## config.mk

```make
export PLATFORM = asap7
export DESIGN_NAME = bf_controller
export DESIGN_NICKNAME = d
export VERILOG_FILES = /design/src/rtl/bf_controller.sv
export SDC_FILE = /design/constraint.sdc
export NUM_CORES = 1
export LEC_CHECK = 0
export BUFFER_PORTS_ARGS = -buffer_cell BUFx2_ASAP7_75t_R
export CORE_ASPECT_RATIO = 1.2
export CORE_UTILIZATION = 50
export CORNER = WC
export CTS_BUF_LIST = BUFx16f_ASAP7_75t_R
export DETAILED_ROUTE_END_ITERATION = 8
export PLACE_DENSITY = 0.72
export SLEW_MARGIN = 10
export SYNTH_ARGS = -nofsm -noshare
export SYNTH_HDL_FRONTEND = slang
export SYNTH_SLANG_ARGS = --single-unit
```

## constraint.sdc

```tcl
# times in ps, capacitances in fF
create_clock -name clk -period 630 [get_ports clk]
set_input_delay 0 -clock clk [delete_from_list [all_inputs] [get_ports clk]]
set_output_delay 0 -clock clk [all_outputs]
set_load 1 [all_outputs]
```

## src/rtl/bf_controller.sv

```systemverilog
`default_nettype none
// ============================================================================
// Module   : bf_controller
// Brief    : Brainfuck instruction sequencer. Fetches from a registered ROM,
//            resolves [ ] flow with a return stack and skip-depth counter,
//            and hands data ops to the data path through valid/ready.
//            Optional macro BF_STACK_CHECK_EN adds stack/depth bound checks.
// Revision : 1.0 - initial release
// ============================================================================
module bf_controller #(
    parameter int ADDR_W      = 4,
    parameter int STACK_DEPTH = 8
) (
    input  logic              clk,
    input  logic              reset,
    output logic [ADDR_W-1:0] rom_addr,
    input  logic [7:0]        rom_data,
    input  logic              cell_zero,
    output logic              op_valid,
    output logic [2:0]        op_code,
    input  logic              op_ready,
    output logic              halted,
    output logic              error
);

    localparam int IDX_W = (STACK_DEPTH > 1) ? $clog2(STACK_DEPTH) : 1;
    localparam int CNT_W = $clog2(STACK_DEPTH + 1);

    localparam logic [ADDR_W-1:0] c_PC_LAST  = {ADDR_W{1'b1}};
    localparam logic [CNT_W-1:0]  c_WRAP     = CNT_W'(STACK_DEPTH - 1);
    localparam logic [7:0]        c_CH_NUL   = 8'h00;
    localparam logic [7:0]        c_CH_OPEN  = 8'h5B;
    localparam logic [7:0]        c_CH_CLOSE = 8'h5D;

    typedef enum logic [2:0] {
        S_FETCH       = 3'd0,
        S_DECODE      = 3'd1,
        S_ISSUE       = 3'd2,
        S_SKIP_FETCH  = 3'd3,
        S_SKIP_DECODE = 3'd4,
        S_HALT        = 3'd5,
        S_ERROR       = 3'd6
    } state_t;

    state_t              state_q, state_d;
    logic [ADDR_W-1:0]   pc_q, pc_d;
    logic [CNT_W-1:0]    sp_q, sp_d;
    logic [CNT_W-1:0]    depth_q, depth_d;
    logic [2:0]          op_code_q, op_code_d;
    logic                halted_q, halted_d;
    logic                error_q, error_d;
    logic [ADDR_W-1:0]   stack_q [STACK_DEPTH];

    logic                w_is_op;
    logic [2:0]          w_dec_code;
    logic                w_pc_last;
    logic [ADDR_W-1:0]   w_pc_inc;
    state_t              w_adv_state;
    logic [ADDR_W-1:0]   w_adv_pc;
    logic                w_push_en;
    logic [IDX_W-1:0]    w_push_idx;
    logic [IDX_W-1:0]    w_top_idx;
    logic                w_push_ovf;
    logic                w_stack_empty;
    logic                w_depth_ovf;
    logic [CNT_W-1:0]    w_sp_inc;
    logic [CNT_W-1:0]    w_sp_dec;
    logic [CNT_W-1:0]    w_depth_inc;
    logic [CNT_W-1:0]    w_depth_dec;

    assign rom_addr = pc_q;
    assign op_valid = (state_q == S_ISSUE);
    assign op_code  = op_code_q;
    assign halted   = halted_q;
    assign error    = error_q;

    // Stepping past the last ROM address ends the program instead of wrapping.
    assign w_pc_last   = (pc_q == c_PC_LAST);
    assign w_pc_inc    = pc_q + ADDR_W'(1);
    assign w_adv_state = w_pc_last ? S_HALT : S_FETCH;
    assign w_adv_pc    = w_pc_last ? pc_q : w_pc_inc;

    assign w_push_idx  = IDX_W'(sp_q);
    assign w_top_idx   = (sp_q == '0) ? IDX_W'(c_WRAP) : IDX_W'(sp_q - CNT_W'(1));

`ifdef BF_STACK_CHECK_EN
    localparam logic [CNT_W-1:0] c_DEPTH_MAX = CNT_W'(STACK_DEPTH);

    assign w_push_ovf    = (sp_q == c_DEPTH_MAX);
    assign w_stack_empty = (sp_q == '0);
    assign w_depth_ovf   = (depth_q == c_DEPTH_MAX);
    assign w_sp_inc      = sp_q + CNT_W'(1);
    assign w_sp_dec      = sp_q - CNT_W'(1);
    assign w_depth_inc   = depth_q + CNT_W'(1);
    assign w_depth_dec   = depth_q - CNT_W'(1);
`else
    assign w_push_ovf    = 1'b0;
    assign w_stack_empty = 1'b0;
    assign w_depth_ovf   = 1'b0;
    assign w_sp_inc      = (sp_q == c_WRAP) ? '0 : sp_q + CNT_W'(1);
    assign w_sp_dec      = (sp_q == '0) ? c_WRAP : sp_q - CNT_W'(1);
    assign w_depth_inc   = (depth_q == c_WRAP) ? '0 : depth_q + CNT_W'(1);
    assign w_depth_dec   = (depth_q == '0) ? c_WRAP : depth_q - CNT_W'(1);
`endif

    always_comb begin
        w_is_op    = 1'b1;
        w_dec_code = 3'd0;
        case (rom_data)
            8'h2B:   w_dec_code = 3'd0;
            8'h2D:   w_dec_code = 3'd1;
            8'h3E:   w_dec_code = 3'd2;
            8'h3C:   w_dec_code = 3'd3;
            8'h2E:   w_dec_code = 3'd4;
            8'h2C:   w_dec_code = 3'd5;
            default: w_is_op    = 1'b0;
        endcase
    end

    always_comb begin
        state_d   = state_q;
        pc_d      = pc_q;
        sp_d      = sp_q;
        depth_d   = depth_q;
        op_code_d = op_code_q;
        w_push_en = 1'b0;

        case (state_q)
            S_FETCH: state_d = S_DECODE;

            S_DECODE: begin
                if (rom_data == c_CH_NUL) begin
                    state_d = S_HALT;
                end else if (w_is_op) begin
                    op_code_d = w_dec_code;
                    state_d   = S_ISSUE;
                end else if (rom_data == c_CH_OPEN) begin
                    if (cell_zero) begin
                        if (w_pc_last) begin
                            state_d = S_ERROR;
                        end else begin
                            depth_d = CNT_W'(1);
                            pc_d    = w_pc_inc;
                            state_d = S_SKIP_FETCH;
                        end
                    end else if (w_push_ovf) begin
                        state_d = S_ERROR;
                    end else begin
                        w_push_en = 1'b1;
                        sp_d      = w_sp_inc;
                        pc_d      = w_adv_pc;
                        state_d   = w_adv_state;
                    end
                end else if (rom_data == c_CH_CLOSE) begin
                    // Loop-back peeks the stack; only the exit path pops it.
                    if (w_stack_empty) begin
                        state_d = S_ERROR;
                    end else if (!cell_zero) begin
                        pc_d    = stack_q[w_top_idx];
                        state_d = S_FETCH;
                    end else begin
                        sp_d    = w_sp_dec;
                        pc_d    = w_adv_pc;
                        state_d = w_adv_state;
                    end
                end else begin
                    pc_d    = w_adv_pc;
                    state_d = w_adv_state;
                end
            end

            S_ISSUE: begin
                if (op_ready) begin
                    pc_d    = w_adv_pc;
                    state_d = w_adv_state;
                end
            end

            S_SKIP_FETCH: state_d = S_SKIP_DECODE;

            S_SKIP_DECODE: begin
                if (rom_data == c_CH_NUL) begin
                    state_d = S_ERROR;
                end else if (rom_data == c_CH_OPEN) begin
                    if (w_depth_ovf || w_pc_last) begin
                        state_d = S_ERROR;
                    end else begin
                        depth_d = w_depth_inc;
                        pc_d    = w_pc_inc;
                        state_d = S_SKIP_FETCH;
                    end
                end else if ((rom_data == c_CH_CLOSE) && (w_depth_dec == '0)) begin
                    depth_d = '0;
                    pc_d    = w_adv_pc;
                    state_d = w_adv_state;
                end else if (w_pc_last) begin
                    state_d = S_ERROR;
                end else begin
                    if (rom_data == c_CH_CLOSE) begin
                        depth_d = w_depth_dec;
                    end
                    pc_d    = w_pc_inc;
                    state_d = S_SKIP_FETCH;
                end
            end

            S_HALT:  state_d = S_HALT;
            S_ERROR: state_d = S_ERROR;
            default: state_d = S_ERROR;
        endcase

        halted_d = (state_d == S_HALT);
        error_d  = (state_d == S_ERROR);
    end

    always_ff @(posedge clk or posedge reset) begin
        if (reset) begin
            state_q   <= S_FETCH;
            pc_q      <= '0;
            sp_q      <= '0;
            depth_q   <= '0;
            op_code_q <= 3'd0;
            halted_q  <= 1'b0;
            error_q   <= 1'b0;
            for (int i = 0; i < STACK_DEPTH; i++) begin
                stack_q[i] <= '0;
            end
        end else begin
            state_q   <= state_d;
            pc_q      <= pc_d;
            sp_q      <= sp_d;
            depth_q   <= depth_d;
            op_code_q <= op_code_d;
            halted_q  <= halted_d;
            error_q   <= error_d;
            if (w_push_en) begin
                stack_q[w_push_idx] <= w_pc_inc;
            end
        end
    end

endmodule
`default_nettype wire

```

==> results of run 1 <==
-- routing by layer --
layer / vias up / part of all wire
M2: 1897 / 0.38
M3: 165 / 0.53
M4: 21 / 0.073
M7: - / 0
M5: 0 / 0.022
M6: 0 / 0
M1: 1292 / -
-- metrics by stage --
stage          total power, mW  setup WS, ps
3_3_place_gp            0.2042         128.0
3_5_place_dp            0.2054         122.2
5_1_grt                 0.2881         99.88
2_1_floorplan           0.1890         159.6
4_1_cts                 0.2777         118.5
6_report                0.2765         116.0
-- power groups by stage --
stage / clock network (mW) / registers [mW] / logic [mW]
final: 0.0725 / 0.0916 / 0.112
after global routing: 0.0759 / 0.0925 / 0.120
after CTS: 0.0734 / 0.0916 / 0.113
after detailed placement: 0 / 0.0927 / 0.113
after global placement: 0 / 0.0925 / 0.112
after floorplan: 0 / 0.0885 / 0.100
-- state kept, by name, indices dropped and copies added (netlist names) --
register and count:
stack_q 32, depth_q 4, rom_addr 4, op_code 3, sp_q 3, state_q 3, error 1, halted 1
-- cell usage after synthesis (4+ instances only) --
cell                     number
AO32x1_ASAP7_75t_R            4
OR3x1_ASAP7_75t_R            15
OR2x2_ASAP7_75t_R             4
OAI21x1_ASAP7_75t_R           6
BUFx6f_ASAP7_75t_R            7
OA21x2_ASAP7_75t_R           40
OA211x2_ASAP7_75t_R          13
AND3x1_ASAP7_75t_R           15
NAND2x1_ASAP7_75t_R          49
OR4x1_ASAP7_75t_R             8
OR5x1_ASAP7_75t_R             6
XNOR2x2_ASAP7_75t_R          10
BUFx2_ASAP7_75t_R            12
NOR2x1_ASAP7_75t_R           11
DFFASRHQNx1_ASAP7_75t_R      51
INVx1_ASAP7_75t_R            40
AO21x1_ASAP7_75t_R           13
AND2x2_ASAP7_75t_R           15
-- worst min-delay path, delay by kind of cell --
| family | cells | cell delay [ps] |
|---|---|---|
| buffers and inverters | 1 | 29 |
| AO/OA/AOI/OAI | 1 | 27 |
| AND/OR/NAND/NOR | 1 | 25 |
-- cell usage in the layout (no fill, tap or decap), types with 2 or more instances in the layout --
cell and n:
AND2x2_ASAP7_75t_R 15, AND3x1_ASAP7_75t_R 15, AO21x1_ASAP7_75t_R 13, AO32x1_ASAP7_75t_R 4
AOI211x1_ASAP7_75t_R 2, AOI21x1_ASAP7_75t_R 2, AOI22x1_ASAP7_75t_R 2, BUFx16f_ASAP7_75t_R 5
BUFx2_ASAP7_75t_R 26, DFFASRHQNx1_ASAP7_75t_R 51, INVx1_ASAP7_75t_R 40, INVx2_ASAP7_75t_R 4
NAND2x1_ASAP7_75t_R 49, NOR2x1_ASAP7_75t_R 11, OA211x2_ASAP7_75t_R 13, OA21x2_ASAP7_75t_R 40
OA222x2_ASAP7_75t_R 3, OAI21x1_ASAP7_75t_R 6, OR2x2_ASAP7_75t_R 4, OR3x1_ASAP7_75t_R 15
OR3x2_ASAP7_75t_R 2, OR4x1_ASAP7_75t_R 8, OR4x2_ASAP7_75t_R 3, OR5x1_ASAP7_75t_R 6
TIEHIx1_ASAP7_75t_R 51, XNOR2x2_ASAP7_75t_R 10, XOR2x2_ASAP7_75t_R 3
-- cell families (layout without fill, tap and decap cells) --
logic type      after synthesis  in the layout  share of synthesized area
other cells                   1             51                  0.0008966
xor+xnor                     13             13                    0.04274
flops                        51             51                     0.3963
compound gates               92             92                     0.2167
fa+ha+maj                     1              1                   0.002690
simple gates                134            134                     0.2537
buf+inv                      66             77                    0.08697
-- final cells by class --
class                           instances  area [µm²]
Clock buffer                            5       1.604
Clock inverter                          3      0.2041
Multi-Input combinational cell        240       25.17
Timing Repair Buffer                   27       1.983
Inverter                               42       1.881
Tie cell                               51       2.231
Fill cell                             525       39.72
Tap cell                               78       2.274
Sequential cell                        51       19.33
-- how the worst min path moves through the flow --
stage | slack [ps] | end | from | cells after the start
2_1_floorplan | 26 | op_code[1] | rom_data[4] | 2
3_3_place_gp | 56 | rom_addr[3] | reset | 2
3_5_place_dp | 57 | rom_addr[3] | reset | 2
4_1_cts | 3 | op_code[1] | rom_data[4] | 3
5_1_grt | 4 | op_code[1] | rom_data[4] | 3
6_report | 3 | op_code[1] | rom_data[4] | 3
==> results by group, run 1 <==
Placement
  – Half-perimeter wire length of the detailed placement result: 689.6 µm
  – Area after DPL: 52.79 µm²
  – Number of buffer cells added on primary ports: 21
  – Routability Congestion: 0.5910
  – Number of placed instances, taps included: around 490

GRT
  – Maximum number of pins on one net before global-route repair: 30
  – Total GRT Usage: 0.08285
  – M4 usage in global routing: 0.02273
  – Via count of the first global-routing pass: between 3,000 and 4,000
  – Most congested layer reported by global routing: M3
  – Gr ovfl total: 0
  – Global-route wire length before repair: 1511 µm
  – Fraction of M2 tracks used by global routing: 0.1792
  – Global-route track usage on M3: 0.1797

Floorplan
  – Horiz. Die Dim: 11.02 µm
  – Starting Density: 0.5168
  – # rows: 39
  – Area inside the core boundary: 94.39 µm²
  – I/O pin total: 22
  – Die Area: 141.2 µm²
  – Die span in y: approximately 13 µm

Timing
  – Slew at the pin closest to its max-slew limit: just under 200 ps
  – Ratio of final minimum period to clock period: 0.8159
  – Sum of negative setup slack: 0 ps
  – Setup repair after global routing missed its margin: false
  – Final Max Slew Viols: 0
  – Maximum operating frequency: 1.945 GHz
  – Final setup fails: 0
  – Final hold viol count: 0
  – Worst clock skew on the final layout: roughly 3.9 ps
  – Relative max-transition margin: 0.3964
  – Smallest hold slack: 3.149 ps
  – Minimum period implied by the final worst setup slack: 514.0 ps

Route
  – Vias per inst: 6.791
  – Length of routed M4 wiring: 67 µm
  – Residual antenna-violating net count after detailed routing: 0
  – Sum of routed wire length over all layers: 920 µm
  – Detailed-routing wirelength on M2: 346 µm
  – Number of iterations in the first detailed-routing pass: 4
  – Detailed-routed wire length on M3: 486 µm
  – DRC violation count after routing: 0
  – Routed length per instance: between 1.5 and 2 µm
  – Vias: 3,375
  – Detailed Route Iter0 Violations: 46

Synthesis
  – Main area contributors after synthesis: DFFASRHQNx1_ASAP7_75t_R 40%, NAND2x1_ASAP7_75t_R 8.8%, OA21x2_ASAP7_75t_R 8.4%, INVx1_ASAP7_75t_R 3.6%, XNOR2x2_ASAP7_75t_R 3.3%
  – Mapped Avg Cell Area: around 0.14 µm²
  – Register bit total from synthesis: just over 50
  – Most area-hungry cell type in the Yosys netlist: DFFASRHQNx1_ASAP7_75t_R
  – Post-synthesis instance area: 48.79 µm²
  – Gate count after technology mapping: 358
  – Main synth FF type: DFFASRHQNx1_ASAP7_75t_R
  – FFs w/ async S/R, synth: 1.000
  – Portion of the post-synthesis area used by sequential elements: 0.3963
  – Yosys warning total: 1
  – Cell variety after synth: 44
  – Share of the synthesized area in the top cell type: 0.3963

CTS
  – TritonCTS Buffers: 5
  – CTS resizes: 0
  – Clock-pin slew on the worst setup and hold paths: roughly 17 ps
  – Setup Fix Bufs, Post-CTS: 0
  – Max Buffers Root-to-Sink: 2
  – CTS sink count: 51
  – CTS tree: done
  – Quantity of hold-fixing buffers added after cts: 1
  – # H-tree levels: 2
  – Insertion delay of the later-clocked pin in the worst-skew pair: around 58 ps
  – Buffer cell driving the clock tree root: BUFx16f_ASAP7_75t_R

Worst setup path
  – Critical path startpoint category: flip-flop
  – CP delay by family, top: simple AND/OR/NAND/NOR gates
  – Maximum single-stage delay on the critical path: 125 ps
  – Launch point of the worst path: state_q[2]
  – Critical Path Sink Type: flip-flop
  – Worst-path maximum fanout: 8
  – WP buf/inv: 1
  – Setup Crit Path Kind: flip-flop to flip-flop
  – Reg-to-reg slack, setup: 116 ps
  – Data required time at the worst endpoint: 655 ps
  – CP max stage cell: DFFASRHQNx1_ASAP7_75t_R
  – R2r startpoint: state_q[2]
  – Critical Path Stages: 6
  – Critical path endpoint: stack_q[18]
  – Reg2reg path depth: 6
  – Most frequent cell on the critical path: OR3x2_ASAP7_75t_R
  – Series of cell instances along the critical path: INVx1 > OR3x2 > OR3x2 > OR5x1 > NAND2x1 > OA21x2
  – Worst path arrival time: 539 ps
  – End of the worst register-to-register path: stack_q[18]

Pwr
  – Internal power: ~0.17 mW
  – Part of the total power dissipated in sequential elements: 0.331
  – Relative contribution of combinational cells to total power: 0.406
  – Share of total power in the clock network: 0.262
  – Max VDD drop: 2529 µV
  – Pwr dens: slightly above 5000 nW/µm²
  – Switching power as a share of total power: 0.3692
  – Leak Pwr: 596.5 nW
  – Sw Pwr: between 0.1 and 0.15 mW

Cells and area
  – Post-route non-filler standard cell count: roughly 500
  – Post-synthesis to final-layout area growth: 12.07%
  – Fraction of layout instances using a drive strength above 1: 0.3270
  – Share of the core filled with cells in the final layout: 0.5792
  – Antenna diode instance count: 0
  – Final instance area: 54.68 µm²
  – Number of nets in the final layout: 430

Min path
  – Min-delay worst type: primary input to flip-flop

Job
  – Number of maximum-capacitance violations: 0

Status
  – Result of the run: finished, final reports clean
Note: power is estimated with default switching activity, not from simulation.
==> run 2: changes to the inputs <==
Settings changed: ABC_AREA set to 1, PLACE_DENSITY 0.72 to 0.71.
Clock period 630 ps to 490 ps, I/O delays scaled along.
==> results by group, run 2 <==
Status
  – Result of the run: finished, final reports clean (unchanged)

Timing
  – Smallest hold slack: 0.2107 ps (was 3.149 ps)
  – Final hold viol count: 0 (unchanged)
  – Final Max Slew Viols: 0 (unchanged)
  – Minimum period implied by the final worst setup slack: 440.9 ps (was 514.0 ps)
  – Setup repair after global routing missed its margin: false (unchanged)
  – Final setup fails: 0 (unchanged)
  – Relative max-transition margin: 0.3158 (was 0.3964)
  – Worst clock skew on the final layout: 3.867 ps (was 3.939 ps)
  – Sum of negative setup slack: 0 ps (unchanged)
  – Slew at the pin closest to its max-slew limit: 219.0 ps (was 193.2 ps)
  – Maximum operating frequency: 2.268 GHz (was 1.945 GHz)
  – Ratio of final minimum period to clock period: 0.8998 (was 0.8159)

CTS
  – Clock-pin slew on the worst setup and hold paths: 18 ps (was 17 ps)
  – Quantity of hold-fixing buffers added after cts: 1 (unchanged)
  – CTS sink count: 51 (unchanged)
  – CTS resizes: 0 (unchanged)
  – Buffer cell driving the clock tree root: BUFx16f_ASAP7_75t_R (unchanged)
  – Setup Fix Bufs, Post-CTS: 0 (unchanged)
  – Max Buffers Root-to-Sink: 2 (unchanged)
  – Insertion delay of the later-clocked pin in the worst-skew pair: 57 ps (was 58 ps)
  – CTS tree: done (unchanged)
  – TritonCTS Buffers: 5 (unchanged)
  – # H-tree levels: 2 (unchanged)

Floorplan
  – I/O pin total: 22 (unchanged)
  – Area inside the core boundary: 108.4 µm² (was 94.39 µm²)
  – # rows: 42 (was 39)
  – Starting Density: 0.5090 (was 0.5168)
  – Die Area: 156.5 µm² (was 141.2 µm²)
  – Horiz. Die Dim: 11.59 µm (was 11.02 µm)
  – Die span in y: 13.51 µm (was 12.82 µm)

Worst setup path
  – Critical Path Sink Type: flip-flop (unchanged)
  – Data required time at the worst endpoint: 513 ps (was 655 ps)
  – Critical path startpoint category: flip-flop (unchanged)
  – Setup Crit Path Kind: flip-flop to flip-flop (unchanged)
  – Worst path arrival time: 464 ps (was 539 ps)
  – Worst-path maximum fanout: 7 (was 8)

Min path
  – Min-delay worst type: primary input to asynchronous set/reset pin (was primary input to flip-flop)

Route
  – Detailed Route Iter0 Violations: 94 (was 46)
  – Sum of routed wire length over all layers: 967 µm (was 920 µm)
  – Routed length per instance: 1.650 µm (was 1.851 µm)
  – Vias per inst: 6.273 (was 6.791)
  – Vias: 3,676 (was 3,375)
  – DRC violation count after routing: 0 (unchanged)
  – Residual antenna-violating net count after detailed routing: 0 (unchanged)
  – Number of iterations in the first detailed-routing pass: 3 (was 4)

Cells and area
  – Post-synthesis to final-layout area growth: 14.14% (was 12.07%)
  – Antenna diode instance count: 0 (unchanged)
  – Max reg flops: 32 (unchanged)
  – Fraction of layout instances using a drive strength above 1: 0.2012 (was 0.3270)
  – Number of nets in the final layout: 513 (was 430)
  – Share of the core filled with cells in the final layout: 0.5810 (was 0.5792)
  – Top library cells by usage in the layout, fill and taps aside: 56 x NOR2x1_ASAP7_75t_R, 52 x INVx1_ASAP7_75t_R, 52 x OAI21x1_ASAP7_75t_R, 51 x DFFASRHQNx1_ASAP7_75t_R, 51 x TIEHIx1_ASAP7_75t_R (was 51 x DFFASRHQNx1_ASAP7_75t_R, 51 x TIEHIx1_ASAP7_75t_R, 49 x NAND2x1_ASAP7_75t_R, 40 x INVx1_ASAP7_75t_R, 40 x OA21x2_ASAP7_75t_R)
  – Register with the highest flop count: stack_q (unchanged)
  – Most common cell after layout, fill and taps aside: NOR2x1_ASAP7_75t_R

Job
  – Number of maximum-capacitance violations: 0 (unchanged)

Pwr
  – Leak Pwr: 747.9 nW (was 596.5 nW)
  – Max VDD drop: 1775 µV (was 2529 µV)
  – Pwr dens: 2774 nW/µm² (was 5057 nW/µm²)

Synthesis
  – FFs w/ async S/R, synth: 1.000 (unchanged)
  – Main synth FF type: DFFASRHQNx1_ASAP7_75t_R (unchanged)
  – Portion of the post-synthesis area used by sequential elements: 0.3504 (was 0.3963)
  – Cell variety after synth: 29 (was 44)
  – Share of the synthesized area in the top cell type: 0.3504 (was 0.3963)
  – Register bit total from synthesis: 51 (unchanged)
  – Main area contributors after synthesis: DFFASRHQNx1_ASAP7_75t_R 35%, OAI21x1_ASAP7_75t_R 11%, NOR2x1_ASAP7_75t_R 8.9%, NAND2x1_ASAP7_75t_R 7.6%, AOI21x1_ASAP7_75t_R 5.9% (was DFFASRHQNx1_ASAP7_75t_R 40%, NAND2x1_ASAP7_75t_R 8.8%, OA21x2_ASAP7_75t_R 8.4%, INVx1_ASAP7_75t_R 3.6%, XNOR2x2_ASAP7_75t_R 3.3%)
  – Most area-hungry cell type in the Yosys netlist: DFFASRHQNx1_ASAP7_75t_R (unchanged)
  – Post-synthesis instance area: 55.17 µm² (was 48.79 µm²)
  – Leading post-synthesis cells by instance count: 56 x NOR2x1_ASAP7_75t_R, 53 x INVx1_ASAP7_75t_R, 52 x OAI21x1_ASAP7_75t_R (was 51 x DFFASRHQNx1_ASAP7_75t_R, 49 x NAND2x1_ASAP7_75t_R, 40 x INVx1_ASAP7_75t_R, 40 x OA21x2_ASAP7_75t_R)
  – Yosys warning total: 1 (unchanged)
  – Gate count after technology mapping: 420 (was 358)
  – Mapped Avg Cell Area: 0.1314 µm² (was 0.1363 µm²)
  – Cell with the most instances after synthesis: NOR2x1_ASAP7_75t_R (was DFFASRHQNx1_ASAP7_75t_R)

Placement
  – Routability Congestion: 0.5852 (was 0.5910)
  – Half-perimeter wire length of the detailed placement result: 788.8 µm (was 689.6 µm)
  – Number of buffer cells added on primary ports: 21 (unchanged)

GRT
  – Global-route track usage on M3: 0.1841 (was 0.1797)
  – Total GRT Usage: 0.07994 (was 0.08285)
  – Global-route wire length before repair: 1619 µm (was 1511 µm)
  – Via count of the first global-routing pass: 3,506 (was 3,108)
  – Maximum number of pins on one net before global-route repair: 33 (was 30)
  – Fraction of M2 tracks used by global routing: 0.1679 (was 0.1792)
  – Gr ovfl total: 0 (unchanged)
  – M4 usage in global routing: 0.01453 (was 0.02273)
  – Most congested layer reported by global routing: M3 (unchanged)
## run 2: cell types whose count changed in the layout (fill, tap and decap cells not counted), moves of 8 or more
cell,delta
INVx1_ASAP7_75t_R,+12
AND3x1_ASAP7_75t_R,-10
OAI22x1_ASAP7_75t_R,+10
NOR2x1_ASAP7_75t_R,+45
OA211x2_ASAP7_75t_R,-13
OA21x2_ASAP7_75t_R,-35
OR3x1_ASAP7_75t_R,-8
OAI21x1_ASAP7_75t_R,+46
AOI21x1_ASAP7_75t_R,+26
XNOR2x2_ASAP7_75t_R,-10
OR4x1_ASAP7_75t_R,-8
AO21x1_ASAP7_75t_R,+12
NOR2x2_ASAP7_75t_R,+10
## run 2: kinds of logic (layout without fill, tap and decap cells)
kind of cell / count (synthesis) / after routing / synth area share
XOR/XNOR: 8 / 8 / 0.02326
buffers and inverters: 76 / 108 / 0.08034
AO/OA/AOI/OAI: 124 / 124 / 0.2550
AND/OR/NAND/NOR: 160 / 160 / 0.2902
other: 1 / 51 / 0.0007928
flip-flops: 51 / 51 / 0.3504
## run 2: worst max-delay path, cell delays in order (launching register included)
cell and delay [ps]:
DFFASRHQNx1_ASAP7_75t_R 98, BUFx2_ASAP7_75t_R 51, NAND2x1_ASAP7_75t_R 40, NOR2x2_ASAP7_75t_R 36, INVx2_ASAP7_75t_R 36, AND2x2_ASAP7_75t_R 38
AOI21x1_ASAP7_75t_R 34, AND2x2_ASAP7_75t_R 55, AOI21x1_ASAP7_75t_R 17
## run 2: per-layer routing
metal  share of wire  wire length (µm)  vias up
M1                 -                 -     1456
M2              0.36               346     2051
M3              0.56               544      141
M4             0.053                51       28
M5             0.025                24        0
M6                 0                 0        0
M7                 0                 0        -
## run 2: area by class of cell
cell class,count,area (µm²)
clock buffer,5,1.604
clock inverter,3,0.2333
fill,606,45.42
inverter,65,3.178
multi-input combinational,292,31.36
sequential,51,19.33
tap,84,2.449
tie,51,2.231
timing repair buffer,35,2.581
## run 2: where the power goes
part           total [mW]  switching (mW)  leakage (nW)  internal [mW]
Combinational      0.0118         0.00844           584        0.00278
Sequential         0.0685       0.0000733           125         0.0683
Clock              0.0944          0.0371          38.9         0.0572
## run 2: final timing paths
kind,slack [ps],depth (start not counted),endpoint,start
max,49,8,depth_q[3],state_q[0]
min,0.2,2,depth_q[2],reset
max reg2reg,49,8,depth_q[3],state_q[0]
min reg2reg,83,1,depth_q[3],depth_q[3]
max in group asynchronous,345,3,stack_q[2],reset
min in group clk,14,4,op_code[0],rom_data[1]
## run 2: stage by stage
stage	cells	worst slack, ps	instance area [µm²]	power (mW)
2_1_floorplan	470	69.92	57.36	0.07867
3_3_place_gp	577	50.81	61.06	0.08143
3_5_place_dp	577	49.10	61.06	0.08152
4_1_cts	586	47.96	62.97	0.1759
5_1_grt	586	29.75	62.97	0.1805
6_report	586	49.09	62.97	0.1747
==> run 3: changes to the inputs <==
Clock period 490 ps to 555 ps, I/O delays scaled along.
==> results by group, run 3 (same netlist as run 2, synthesis figures left out) <==
Cells and area
  – Most common cell after layout, fill and taps aside: NOR2x1_ASAP7_75t_R (unchanged)
  – Final instance area: 62.58 µm² (was 62.97 µm²)
  – Number of nets in the final layout: 506 (was 513)
  – Fraction of layout instances using a drive strength above 1: 0.1899 (was 0.2012)
  – Top library cells by usage in the layout, fill and taps aside: 56 x NOR2x1_ASAP7_75t_R, 52 x INVx1_ASAP7_75t_R, 52 x OAI21x1_ASAP7_75t_R, 51 x DFFASRHQNx1_ASAP7_75t_R, 51 x TIEHIx1_ASAP7_75t_R (unchanged)
  – Area of all sequential standard cells: 19.33 µm² (unchanged)
  – Antenna diode instance count: 0 (unchanged)
  – Total area of multi-input combinational cells: 31.36 µm² (unchanged)
  – Max reg flops: 32 (unchanged)
  – Post-synthesis to final-layout area growth: 13.42% (was 14.14%)
  – Register with the highest flop count: stack_q (unchanged)
  – Filler cell count: 614 (was 606)
  – Post-route non-filler standard cell count: 579 (was 586)

Placement
  – Number of buffer cells added on primary ports: 21 (unchanged)
  – Routability Congestion: 0.5746 (was 0.5852)
  – Number of placed instances, taps included: 570 (was 577)
  – Area after DPL: 60.61 µm² (was 61.06 µm²)
  – Half-perimeter wire length of the detailed placement result: 781.5 µm (was 788.8 µm)

Timing
  – Minimum period implied by the final worst setup slack: 479.8 ps (was 440.9 ps)
  – Sum of negative setup slack: 0 ps (unchanged)
  – Ratio of final minimum period to clock period: 0.8645 (was 0.8998)
  – Setup repair after global routing missed its margin: false (unchanged)
  – Maximum operating frequency: 2.084 GHz (was 2.268 GHz)
  – Final Max Slew Viols: 0 (unchanged)
  – Worst clock skew on the final layout: 4.353 ps (was 3.867 ps)
  – Final setup fails: 0 (unchanged)
  – Final hold viol count: 0 (unchanged)
  – Slew at the pin closest to its max-slew limit: 230.1 ps (was 219.0 ps)
  – Relative max-transition margin: 0.2809 (was 0.3158)

Worst setup path
  – Critical Path Sink Type: flip-flop (unchanged)
  – R2r startpoint: state_q[0] (unchanged)
  – Critical path endpoint: stack_q[12] (was depth_q[3])
  – Worst-path maximum fanout: 8 (was 7)
  – Launch point of the worst path: state_q[0] (unchanged)
  – Data required time at the worst endpoint: 575 ps (was 513 ps)
  – Reg2reg path depth: 7 (was 8)
  – Setup Crit Path Kind: flip-flop to flip-flop (unchanged)
  – Reg-to-reg slack, setup: 75 ps (was 49 ps)
  – Worst path arrival time: 500 ps (was 464 ps)
  – Critical path startpoint category: flip-flop (unchanged)
  – End of the worst register-to-register path: stack_q[12] (was depth_q[3])

Job
  – Number of maximum-capacitance violations: 0 (unchanged)

CTS
  – Setup Fix Bufs, Post-CTS: 0 (unchanged)
  – # H-tree levels: 2 (unchanged)
  – Clock-pin slew on the worst setup and hold paths: 18 ps (about the same)
  – Insertion delay of the later-clocked pin in the worst-skew pair: 59 ps (was 57 ps)
  – CTS sink count: 51 (unchanged)
  – Max Buffers Root-to-Sink: 2 (unchanged)
  – TritonCTS Buffers: 5 (unchanged)
  – CTS tree: done (unchanged)
  – Buffer cell driving the clock tree root: BUFx16f_ASAP7_75t_R (unchanged)

Route
  – Number of iterations in the first detailed-routing pass: 3 (unchanged)
  – Length of routed M4 wiring: 40 µm (was 51 µm)
  – Detailed Route Iter0 Violations: 44 (was 94)
  – Routed length per instance: 1.661 µm (was 1.650 µm)
  – Vias: 3,608 (was 3,676)
  – Sum of routed wire length over all layers: 962 µm (was 967 µm)
  – Detailed-routed wire length on M3: 540 µm (was 544 µm)
  – Vias per inst: 6.231 (was 6.273)
  – Residual antenna-violating net count after detailed routing: 0 (unchanged)
  – Detailed-routing wirelength on M2: 351 µm (was 346 µm)
  – DRC violation count after routing: 0 (unchanged)

GRT
  – Via count of the first global-routing pass: 3,529 (was 3,506)
  – Total GRT Usage: 0.08011 (was 0.07994)
  – Maximum number of pins on one net before global-route repair: 34 (was 33)
  – Gr ovfl total: 0 (unchanged)
  – Global-route wire length before repair: 1602 µm (was 1619 µm)

Floorplan
  – Starting Density: 0.5090 (unchanged)
  – Horiz. Die Dim: 11.59 µm (unchanged)
  – # rows: 42 (unchanged)
  – Area inside the core boundary: 108.4 µm² (unchanged)
  – Die Area: 156.5 µm² (unchanged)
  – Die span in y: 13.51 µm (unchanged)
  – I/O pin total: 22 (unchanged)

Pwr
  – Max VDD drop: 1728 µV (was 1775 µV)
  – Pwr dens: 2507 nW/µm² (was 2774 nW/µm²)
  – Leak Pwr: 738.2 nW (was 747.9 nW)
  – Overall power consumption: 0.1569 mW (was 0.1747 mW)

Min path
  – Min-delay worst type: primary input to asynchronous set/reset pin (unchanged)

Status
  – Result of the run: finished, final reports clean (unchanged)
run 3: how the worst min path moves through the flow:
stage / from / to / cells past startpoint
6_report: reset / depth_q[2] / 2
5_1_grt: reset / depth_q[2] / 2
4_1_cts: reset / depth_q[2] / 2
2_1_floorplan: rom_data[4] / op_code[2] / 2
3_5_place_dp: rom_data[4] / op_code[2] / 3
3_3_place_gp: rom_data[4] / op_code[2] / 3
run 3: metrics by stage:
step | setup WS, ps | utilization | hold slack, ps
after floorplan | 134.9 | - | 20.73
after CTS | 73.13 | 0.5773 | 5.079
after global placement | 80.63 | 0.5592 | 62.50
after detailed placement | 74.67 | 0.5592 | 62.79
final | 75.20 | 0.5773 | 5.277
after global routing | 48.99 | 0.5773 | 9.434
run 3: worst max-delay path: stages (launching register included):
cell and delay (ps):
DFFASRHQNx1_ASAP7_75t_R 125, INVx2_ASAP7_75t_R 31, AND3x1_ASAP7_75t_R 96, NAND2x2_ASAP7_75t_R 30
NOR2x2_ASAP7_75t_R 32, INVx4_ASAP7_75t_R 32, OR3x1_ASAP7_75t_R 69, OAI21x1_ASAP7_75t_R 25
run 3: timing repair:
action | in CTS | in global routing
hold endpoints to repair | 1 | 0
gates resized for setup | 0 | 0
hold buffers | 1 | 0
setup endpoints to repair | 0 | 0
run 3: final cells by class:
| class | count | share of cell area |
|---|---|---|
| Multi-Input combinational cell | 292 | 0.5012 |
| Sequential cell | 51 | 0.3089 |
| Inverter | 65 | 0.05079 |
| Tap cell | 84 | 0.03914 |
| Tie cell | 51 | 0.03565 |
| Timing Repair Buffer | 28 | 0.03402 |
| Clock buffer | 5 | 0.02563 |
| Clock inverter | 3 | 0.004660 |
run 3: routing by layer:
layer	vias to the layer above	global-route usage	share of wire
M3	128	0.1860	0.56
M4	29	0.01427	0.042
M5	0	0.02238	0.030
M2	2009	0.1633	0.36
M7	-	0	0
M1	1442	-	-
M6	0	0	0
run 3: where the power goes:
part / internal, mW / switching [mW]
Clock: 0.0512 / 0.0346
Sequential: 0.0603 / 0.0000641
Combinational: 0.00243 / 0.00751
Total: 0.114 / 0.0422
